[src/rtl/clk_monitor.sv]
// Measures the period and high time of an asynchronous clock in system-clock cycles.
// Flags periods outside a programmable window and detects a stopped clock.
module clk_monitor #(
  parameter int CNT_W   = 16,
  parameter int TIMEOUT = 1024
) (
  input  logic             clk,
  input  logic             rst_n,
  input  logic             en_i,
  input  logic             mon_i,
  input  logic [CNT_W-1:0] min_period_i,
  input  logic [CNT_W-1:0] max_period_i,
  output logic [CNT_W-1:0] period_o,
  output logic [CNT_W-1:0] high_o,
  output logic             valid_o,
  output logic             err_o,
  output logic             stuck_o,
  output logic             stuck_lvl_o
);

  typedef enum logic [1:0] {IDLE, SYNC, MEASURE} state_t;

  localparam logic [CNT_W-1:0] TO = CNT_W'(TIMEOUT);

  state_t           state;
  logic             s1, s2, s3;
  logic [CNT_W-1:0] cnt;
  logic             rise, fall, out_rng;

  assign rise    = s2 & ~s3;
  assign fall    = ~s2 & s3;
  assign out_rng = (cnt < min_period_i) || (cnt > max_period_i);

  // s1/s2 resolve metastability; s3 is the edge-detect history.
  always_ff @(posedge clk or negedge rst_n) begin
    if (!rst_n) begin
      s1 <= 1'b0;
      s2 <= 1'b0;
      s3 <= 1'b0;
    end else begin
      s1 <= mon_i;
      s2 <= s1;
      s3 <= s2;
    end
  end

  always_ff @(posedge clk or negedge rst_n) begin
    if (!rst_n) begin
      state       <= IDLE;
      cnt         <= '0;
      period_o    <= '0;
      high_o      <= '0;
      valid_o     <= 1'b0;
      err_o       <= 1'b0;
      stuck_o     <= 1'b0;
      stuck_lvl_o <= 1'b0;
    end else begin
      valid_o <= 1'b0;
      err_o   <= 1'b0;
      if (!en_i) begin
        state   <= IDLE;
        cnt     <= '0;
        stuck_o <= 1'b0;
      end else begin
        case (state)
          IDLE: begin
            state <= SYNC;
            cnt   <= '0;
          end
          SYNC, MEASURE: begin
            if (state == MEASURE && fall) high_o <= cnt;
            // A rise in the timeout cycle wins, so cnt tops out at TIMEOUT.
            if (rise) begin
              if (state == MEASURE) begin
                period_o <= cnt;
                valid_o  <= 1'b1;
                err_o    <= out_rng;
              end
              state   <= MEASURE;
              cnt     <= CNT_W'(1);
              stuck_o <= 1'b0;
            end else if (cnt == TO) begin
              state       <= SYNC;
              cnt         <= CNT_W'(1);
              stuck_o     <= 1'b1;
              stuck_lvl_o <= s2;
            end else begin
              cnt <= cnt + CNT_W'(1);
            end
          end
          default: begin
            state <= IDLE;
            cnt   <= '0;
          end
        endcase
      end
    end
  end

endmodule
[config.mk]
export PLATFORM = ihp-sg13g2
export DESIGN_NAME = clk_monitor
export DESIGN_NICKNAME = d
export VERILOG_FILES = /design/src/rtl/clk_monitor.sv
export SDC_FILE = /design/constraint.sdc
export NUM_CORES = 1
export LEC_CHECK = 0
export BUFFER_PORTS_ARGS = -buffer_cell sg13g2_buf_2
export CORE_MARGIN = 35
export CORE_UTILIZATION = 40
export CTS_CLUSTER_SIZE = 7
export DETAILED_ROUTE_END_ITERATION = 12
export SLEW_MARGIN = 10
export SYNTH_ARGS = -nofsm -noshare
export SYNTH_HDL_FRONTEND = slang
export SYNTH_SLANG_ARGS = --single-unit
[constraint.sdc]
create_clock -name clk -period 1.78 [get_ports clk]
set_clock_uncertainty 0.1 [all_clocks]
set_input_delay 0.178 -clock clk [delete_from_list [all_inputs] [get_ports clk]]
set_output_delay 0.178 -clock clk [all_outputs]
set_load 0.02 [all_outputs]
* Word level (Yosys, flattened, before mapping) *
Cells that the tools add are included.
Widths: inputs -> output; s select.

word-level totals
  register bits = 57
  bits of input ports = 36
  logic and storage cells = 53

operators by class
  add/sub/neg operators = 1
  $lt $le $gt $ge = 2
  equality and inequality tests = 6
  mux-type cells = 20
  bitwise logic cells = 5
  reduce and logical (&&, ||, !) cells = 8

operator list
  cell                   number
  $mux 16                4
  $add 16x1->16 const B  1
  $eq 16x11->1 const B   1
  $gt 16x16->1           1
  $lt 16x16->1           1
  $mux 1                 12
  $reduce_and 4->1       2
  $mux 2                 3
  $ne 4x4->1 const B     1
  $pmux 2 s2             1
  $ne 3x1->1 const B     1
  $not 1->1              3
  $reduce_and 3->1       1
  $and 1x1->1            2
  $eq 2x1->1 const B     1
  $eq 2x2->1 const B     1
  $logic_not 2->1        1
  $ne 2x1->1 const B     1
  $reduce_and 2->1       1
  $reduce_or 2->1        1
  $logic_and 1x1->1      1
  $logic_or 1x1->1       1

* Longest topological paths before layout *
Gate-level depths: netlist (run 1).

  depth in word-level cells = 6
  depth in mapped cells = 8
  depth with buffers taken out = 7

* Worst setup path after synthesis (run 1) *
Ideal clock, no wire load.

  path type = register -> register
  start point = register cnt[0]
  end point = register cnt[15]
  setup time = 122 ps
  arrival time = 1324 ps
  slack = 234 ps
  cell stages (with the launch flop) = 9
  path buffers = 1
  period minus slack after synthesis = 1546 ps
  path through = dfrbpq_1 > buf_16 > nand4_1 > nor4_2 > nand4_1 > or2_2 > nor3_2 > xnor2_1 > nor2_1

on the way
  word-level cells in the longest chain between the ends = 5

ends and longest elaborated chain
  element                                               RTL line  text
  start: declaration                                    27        logic [CNT_W-1:0] cnt;
  start signal: assignment                              88        cnt <= cnt + CNT_W'(1);
  $add 16x1->16 / $eq 16x11->1 (equally long branches)  88, 82
  $mux 16 (*)                                           82        end else if (cnt == TO) begin
  $mux 16 (*)                                           73        if (rise) begin
  $mux 16 (*)                                           65        case (state)
  $mux 16 (*)                                           60        if (!en_i) begin

Every way passes the cells marked *; elsewhere a longest branch is shown, timed or not.
A chain may end at the register's enable or synchronous reset.

* Worst setup path after layout (run 1) *
  start point = register cnt[3]
  end point = register cnt[15]

The elaborated chain is that of the path after synthesis.

==> reports/results.txt, run 1 <==
row cnt - 29
die height - 186 um
Buf+Inv Stages, Crit Path - 0
gpl congestion - 0.536
Netlist cell types - 30
Top cell by count, worst path - nand4_1
drt initial violations - 81
worst-path cell chain - nand4_1 -> nor4_2 -> nand4_1 -> or2_2 -> nor3_2 -> xnor2_1 -> nor2_1
VDD IR-drop max - 5.01 mV
tap cells - 0
Vias - 2,385
top cell type by total area after synthesis - dfrbpq_1
largest cells by area after synthesis - dfrbpq_1 52%, mux2_1 10%, xnor2_1 5.4%
clock latency at the later pin of the worst-skew pair - 0.33 ns
Crit-path slowest cell - dfrbpq_1
flops & latches, synth - 57
wirelength, routed - 12,000 um
H-tree depth - 4
first-pass GRT wire length - 17,600 um
Antenna Nets Post-Route - 0
Core ar. - 12,700 um2
critical register-to-register path startpoint - cnt[3]
full die area - 34,600 um2
Fin. Hold Viols - 0
post_cts resized - 0
starting density of the core - 0.425
wire length per cell - 29.7 um
f_max - 634 MHz
maxcap violations - 0
Critical Path RT - 1.89 ns
Syn. warnings - 1
IO Port Bufs - 71
syn nets - 331
final net count - 436
crit-path leading delay family - simple AND/OR/NAND/NOR gates
DRC - 0
CTS tree - done
status - complete, but fails checks
Slowest Stage Delay on Critical Path - 0.25 ns
Die W - 186 um
dominant synthesized flop cell - dfrbpq_1
Clock Sinks - 57
pin count of the biggest net entering global routing - 17
diode count - 0
leak pwr - 419 nW
register area share after synthesis - 0.518
post-synth top area share - 0.518
Slew @ Worst Pin - 0.283 ns
Layout area overhead - 21.7%
failing checks - max-fanout violations
max-fanout violation count - 1
setup tns final - 0 ns
max_slew headroom - 0.887
Syn Area/Cell - 18.3 um2
number of global-route vias before repair - 2,539
RSZ-0062 raised after global routing - false
Root Buffer - buf_4
CP startpoint kind - register
layout cell share with drive strength beyond 1 - 0.232
Total Routing Usage GR - 0.0474
clock slew at reported path FFs - 0.03 ns
final core occ - 0.517
Tcrit/Tclk final - 0.887
Syn Inst Count - 295
HP Class - reg2reg
vias per cell - 5.89
Pwr Density - 449 nW/um2
CP max FO - 7
DP HPWL - 9790 um
io pins - 72
# Post-CTS Setup Buffers - 0
Num CTS Buffers - 17
hold buffers post-CTS - 3
GR Overflow Total - 0
Post-Synthesis Cell Area - 5390 um2
Setup crit start - cnt[3]
crit path DAT - 1.69 ns
Clock Tree Buf Depth - 2
drt first pass iters - 4
Final min period - 1.58 ns
Crit. End Element - register
Final setup violation count - 0
Pins Over Slew Limit - 0
kind of critical path - reg2reg
initial antenna violation count - 0
Hold Startpoint - s1
==> cell usage in the layout, fill, tap and decap left out, types with 4 or more instances in the layout <==
| master | instances |
|---|---|
| nor3_1 | 4 |
| buf_8 | 16 |
| nand2b_1 | 28 |
| and4_1 | 4 |
| dfrbpq_1 | 57 |
| nand2_1 | 17 |
| o21ai_1 | 12 |
| xnor2_1 | 20 |
| buf_2 | 71 |
| nor4_1 | 7 |
| xor2_1 | 5 |
| and2_1 | 4 |
| nor2b_1 | 13 |
| inv_1 | 23 |
| buf_1 | 25 |
| nor2_1 | 26 |
| mux2_1 | 31 |
| nand3_1 | 9 |
| nand4_1 | 9 |
==> synth_stat cells, types with 4 or more instances <==
cell type and number:
buf_1 11, nand2b_1 28, nor4_1 7, nor2b_1 13, xnor2_1 20, nand2_1 17, xor2_1 5, nor2_1 26
and4_1 4, nor3_1 4, o21ai_1 12, inv_1 16, nand4_1 9, nand3_1 9, dfrbpq_1 57, mux2_1 31
and2_1 4
==> logic make-up after synthesis <==
family	share of synthesized area
muxes	0.112
xor gates and xnor gates	0.0674
buffers and inverters	0.0411
DFF	0.518
AOI/OAI and AO/OA	0.0441
and+or+nand+nor	0.217
==> path summary, 6_finish.rpt <==
kind                                to  slack [ns]  cells after the start
max in group asynchronous   high_o[13]        0.71                      4
max                            cnt[15]        0.20                      7
min in group asynchronous  period_o[1]        0.35                      2
min                                 s2         0.1                      0
min reg2reg                         s2         0.1                      0
max reg2reg                    cnt[15]        0.20                      7
==> layout make-up <==
| cell class | count | area, um2 |
|---|---|---|
| inverters | 16 | 87.1 |
| multi-input cells | 209 | 2370 |
| repair buffers | 99 | 875 |
| fillers | 729 | 6120 |
| clock inverters | 7 | 38.1 |
| clock buffers | 17 | 392 |
| flip-flops and latches | 57 | 2790 |
==> registers in the layout, summed over array words and instances, names as in the netlist <==
| name | cells |
|---|---|
| cnt | 16 |
| high_o | 16 |
| period_o | 16 |
| state | 2 |
| err_o | 1 |
| s1 | 1 |
| s2 | 1 |
| s3 | 1 |
| stuck_lvl_o | 1 |
| stuck_o | 1 |
| valid_o | 1 |
==> power breakdown <==
part	total [mW]	internal [mW]	switching [mW]
logic	0.127	0.0620	0.0649
clock network	1.07	0.687	0.381
registers	1.75	1.74	0.00632
==> stage by stage <==
stage / power (mW) / hold WS, ns / setup WS (ns) / instance area [um2] / instances
6_report: 2.95 / 0.0964 / 0.202 / 6560 / 405
5_1_grt: 3.04 / 0.0986 / 0.0718 / 6560 / 405
4_1_cts: 2.97 / 0.0932 / 0.204 / 6560 / 405
3_5_place_dp: 1.89 / 0.0874 / 0.211 / 6080 / 378
3_3_place_gp: 1.89 / 0.0872 / 0.274 / 6080 / 378
2_1_floorplan: 1.83 / 0.0836 / 0.234 / 5390 / 295
==> per-layer routing <==
layer   wire length [um]  GRT usage
Metal5                 0          0
Metal4               288          0
Metal3              5650     0.0822
Metal2              6090      0.110
(Power assumes the default switching activity.)
==> inputs of run 2 (changes only) <==
--- a/config.mk
+++ b/config.mk
@@ -8,6 +8,7 @@
 export BUFFER_PORTS_ARGS = -buffer_cell sg13g2_buf_2
 export CORE_MARGIN = 35
 export CORE_UTILIZATION = 40
+export CTS_BUF_LIST = sg13g2_buf_4 sg13g2_buf_8 sg13g2_buf_16
 export CTS_CLUSTER_SIZE = 7
 export DETAILED_ROUTE_END_ITERATION = 12
 export SLEW_MARGIN = 10
==> reports/results.txt, run 2 (synthesis gave the netlist of run 1 again) <==
status - complete, but fails checks
failing checks - max-fanout violations
switching share of power - 0.152
drt first pass iters - 4
Setup crit start - cnt[3]
first-pass GRT wire length - 17,800 um
H-tree depth - 4
gpl congestion - 0.536
CP max FO - 7
crit path DAT - 1.81 ns
Power Internal - 3.19 mW
max-fanout violation count - 1
CP startpoint kind - register
Metal3 usage - 0.0811
maxcap violations - 0
initial antenna violation count - 0
Metal4 Resource Use GR - 0
critical register-to-register path startpoint - cnt[3]
io pins - 72
RSZ-0062 raised after global routing - false
drt initial violations - 96
wire length per cell - 29.7 um
HP Class - in2reg
leak pwr - 408 nW
GR Overflow Total - 0
IO Port Bufs - 71
Clock power frac - 0.501
Logic pwr share - 0.034
die height - 186 um
number of global-route vias before repair - 2,548
Layout area overhead - 28.8%
Crit. End Element - register
Vias - 2,396
clock slew at reported path FFs - 0.03 ns
Die W - 186 um
Clock Tree Buf Depth - 2
starting density of the core - 0.425
clock latency at the later pin of the worst-skew pair - 0.46 ns
Final min period - 1.57 ns
sw power - 0.571 mW
vias per cell - 5.89
diode count - 0
final cell count without fillers - 407
Slew @ Worst Pin - 0.329 ns
Core ar. - 12,700 um2
kind of critical path - reg2reg
Pwr Density - 542 nW/um2
commonest non-fill, non-tap cell in the layout - buf_2
gr busiest metal - Metal2
VDD IR-drop max - 5.38 mV
Inst Count DP - 378
DRC - 0
Critical Path RT - 2.02 ns
max_slew headroom - 0.869
hold buffers post-CTS - 5
fillers - 694
most frequent cells in the layout - 71 x buf_2, 57 x dfrbpq_1, 31 x mux2_1, 28 x nand2b_1, 26 x nor2_1
full die area - 34,600 um2
# Post-CTS Setup Buffers - 0
Pins Over Slew Limit - 0
Num CTS Buffers - 17
f_max - 635 MHz
DP HPWL - 9790 um
Tcrit/Tclk final - 0.884
wirelength, routed - 12,100 um
Antenna Nets Post-Route - 0
Hold Startpoint - min_period_i[14]
setup tns final - 0 ns
Root Buffer - buf_4
Hold Crit Depth - 6
pin count of the biggest net entering global routing - 17
final net count - 438
CTS tree - done
Metal2 usage - 0.113
Fin. Hold Viols - 0
R2R depth - 7
Total Routing Usage GR - 0.0478
Seq pwr share - 0.465
Clock Sinks - 57
layout cell share with drive strength beyond 1 - 0.231
row cnt - 29
Largest regs - cnt: 16 flops, high_o: 16 flops, period_o: 16 flops
total power draw - 3.76 mW
tap cells - 0
post_cts resized - 0
Final setup violation count - 0
==> run 2: power by group through the flow <==
stage	Clock, mW	Combinational [mW]	Sequential, mW
floorplan	0	0.0611	1.77
global placement	0	0.122	1.77
detailed placement	0	0.124	1.77
CTS	1.91	0.131	1.75
global route	1.98	0.142	1.75
finish	1.88	0.129	1.75
==> run 2: critical path: stages (launching register included) <==
cell and delay [ns]:
dfrbpq_1 0.25, nand4_1 0.20, nor4_2 0.25, nand4_1 0.22
or2_2 0.20, nor3_2 0.09, xnor2_1 0.11, nor2_1 0.04
==> run 2: worst paths after layout <==
| path | slack [ns] | endpoint |
|---|---|---|
| min in group asynchronous | 0.23 | period_o[1] |
| worst min-delay path | 0.02 | err_o |
| worst max register to register | 0.21 | cnt[15] |
| worst min register to register | 0.10 | s2 |
| max in group asynchronous | 0.84 | high_o[13] |
| worst max-delay path | 0.21 | cnt[15] |
==> run 2: per-layer routing <==
| layer | vias to the layer above | routed length, um |
|---|---|---|
| Metal1 | 1272 | - |
| Metal2 | 1086 | 6290 |
| Metal3 | 35 | 5620 |
| Metal4 | 3 | 171 |
| Metal5 | - | 9 |
==> run 2: area by class of cell <==
cell class / count / area [um2] / share of cell area
timing repair buffer: 101 / 907 / 0.131
clock buffer: 17 / 740 / 0.107
clock inverter: 7 / 38.1 / 0.00549
multi-input combinational: 209 / 2370 / 0.342
sequential: 57 / 2790 / 0.402
inverter: 16 / 87.1 / 0.0126
==> run 2: per-stage QoR <==
stage	hold slack [ns]	instance area [um2]	util	setup WS (ns)
after floorplan	0.0836	5390	-	0.234
after global placement	0.0872	6080	0.479	0.274
after detailed placement	0.0874	6080	0.479	0.211
after CTS	0.00421	6940	0.547	0.206
after global routing	0.0200	6940	0.547	0.0925
final	0.0219	6940	0.547	0.206
==> inputs of run 3 (changes only) <==
--- a/config.mk
+++ b/config.mk
@@ -6,7 +6,7 @@
 export NUM_CORES = 1
 export LEC_CHECK = 0
 export BUFFER_PORTS_ARGS = -buffer_cell sg13g2_buf_2
-export CORE_MARGIN = 35
+export CORE_MARGIN = 20
 export CORE_UTILIZATION = 40
 export CTS_BUF_LIST = sg13g2_buf_4 sg13g2_buf_8 sg13g2_buf_16
 export CTS_CLUSTER_SIZE = 7
==> reports/results.txt, run 3 (synthesis gave the netlist of run 1 again) <==
status - complete, but fails checks
failing checks - max-fanout violations
max-fanout violation count - 1
Tcrit/Tclk final - 0.873
Slew @ Worst Pin - 0.330 ns
CP startpoint kind - register
min setup slack post-route - 0.227 ns
Power Internal - 3.19 mW
total power draw - 3.77 mW
Fin. Hold Viols - 0
wire length per cell - 27.6 um
# Post-CTS Setup Buffers - 0
Clock power frac - 0.501
Critical Path RT - 2.02 ns
final cell count without fillers - 405
Layout area overhead - 28.7%
wirelength, routed - 11,200 um
CP max FO - 7
row cnt - 29
f_max - 644 MHz
tap cells - 0
max_slew headroom - 0.868
IO Port Bufs - 71
Root Buffer - buf_4
DP HPWL - 8740 um
sw power - 0.577 mW
Num CTS Buffers - 17
GR Overflow Total - 0
RSZ-0062 raised after global routing - false
kind of critical path - reg2reg
io pins - 72
R2R depth - 7
Hold EP - err_o
most frequent cells in the layout - 73 x buf_2, 57 x dfrbpq_1, 31 x mux2_1, 28 x nand2b_1, 26 x nor2_1
vias per cell - 5.79
drt initial violations - 101
clock slew at reported path FFs - 0.03 ns
Clock Sinks - 57
Final min period - 1.55 ns
H-tree depth - 4
number of global-route vias before repair - 2,559
Pwr Density - 543 nW/um2
final net count - 436
Final setup violation count - 0
Total Routing Usage GR - 0.0644
starting density of the core - 0.425
critical register-to-register path startpoint - cnt[3]
post_cts resized - 0
clock latency at the later pin of the worst-skew pair - 0.46 ns
drt first pass iters - 4
Antenna Nets Post-Route - 0
DRC - 0
final core occ - 0.547
switching share of power - 0.153
crit path DAT - 1.80 ns
die height - 156 um
Seq pwr share - 0.464
Hold Startpoint - min_period_i[14]
Logic pwr share - 0.034
HP Class - in2reg
full die area - 24,400 um2
Fin Hold WS - 0.0242 ns
Core ar. - 12,700 um2
pin count of the biggest net entering global routing - 17
Placed Area - 6070 um2
first-pass GRT wire length - 16,900 um
maxcap violations - 0
Largest regs - cnt: 16 flops, high_o: 16 flops, period_o: 16 flops
Final Instance Area - 6930 um2
Reg2Reg Setup Slack - 0.23 ns
Die W - 156 um
Vias - 2,345
worst slack, placed - 0.229 ns
Inst Count DP - 376
Hold Crit Depth - 6
FF-to-FF End - cnt[15]
commonest non-fill, non-tap cell in the layout - buf_2
gpl congestion - 0.496
leak pwr - 411 nW
Clock Tree Buf Depth - 2
setup tns final - 0 ns
diode count - 0
CTS tree - done
initial antenna violation count - 0
layout cell share with drive strength beyond 1 - 0.240
VDD IR-drop max - 9.70 mV
Pins Over Slew Limit - 0
Crit. End Element - register
## run 3: worst max-delay path, cell delays in order, from the launching register on
cell and delay [ns]:
dfrbpq_1 0.25, nand4_1 0.20, nor4_2 0.26, nand4_1 0.21, or2_2 0.19, nor3_2 0.08, xnor2_1 0.10, nor2_1 0.04
## run 3: how the worst max path moves through the flow
stage | start | to | slack [ns] | cells past startpoint
6_report | cnt[3] | cnt[15] | 0.23 | 7
5_1_grt | cnt[0] | cnt[14] | 0.1 | 7
4_1_cts | cnt[3] | cnt[14] | 0.23 | 7
3_5_place_dp | cnt[3] | cnt[15] | 0.23 | 7
3_3_place_gp | cnt[3] | cnt[15] | 0.28 | 7
2_1_floorplan | cnt[0] | cnt[15] | 0.23 | 8
## run 3: what timing repair did
item / 4_1_cts / 5_1_grt
hold buffers: 5 / 0
endpoints found under the setup margin: 0 / 0
hold endpoints to repair: 10 / 0
## run 3: final cells by class
type / instances / area, um2
Multi-Input combinational cell: 209 / 2370
Timing Repair Buffer: 99 / 904
Clock inverter: 7 / 38.1
Inverter: 16 / 87.1
Fill cell: 674 / 5750
Clock buffer: 17 / 740
Sequential cell: 57 / 2790
## run 3: power by group through the flow
stage / registers [mW] / logic [mW] / clock network, mW
finish: 1.75 / 0.130 / 1.89
global placement: 1.77 / 0.123 / 0
global route: 1.75 / 0.142 / 1.98
CTS: 1.75 / 0.131 / 1.91
detailed placement: 1.77 / 0.123 / 0
floorplan: 1.77 / 0.0611 / 0
## run 3: metal layers
metal	vias to the layer above	wire [um]	global-route usage
Metal2	1058	5950	0.159
Metal3	23	5110	0.105
Metal5	-	0	0
Metal4	0	113	0
Metal1	1264	-	-
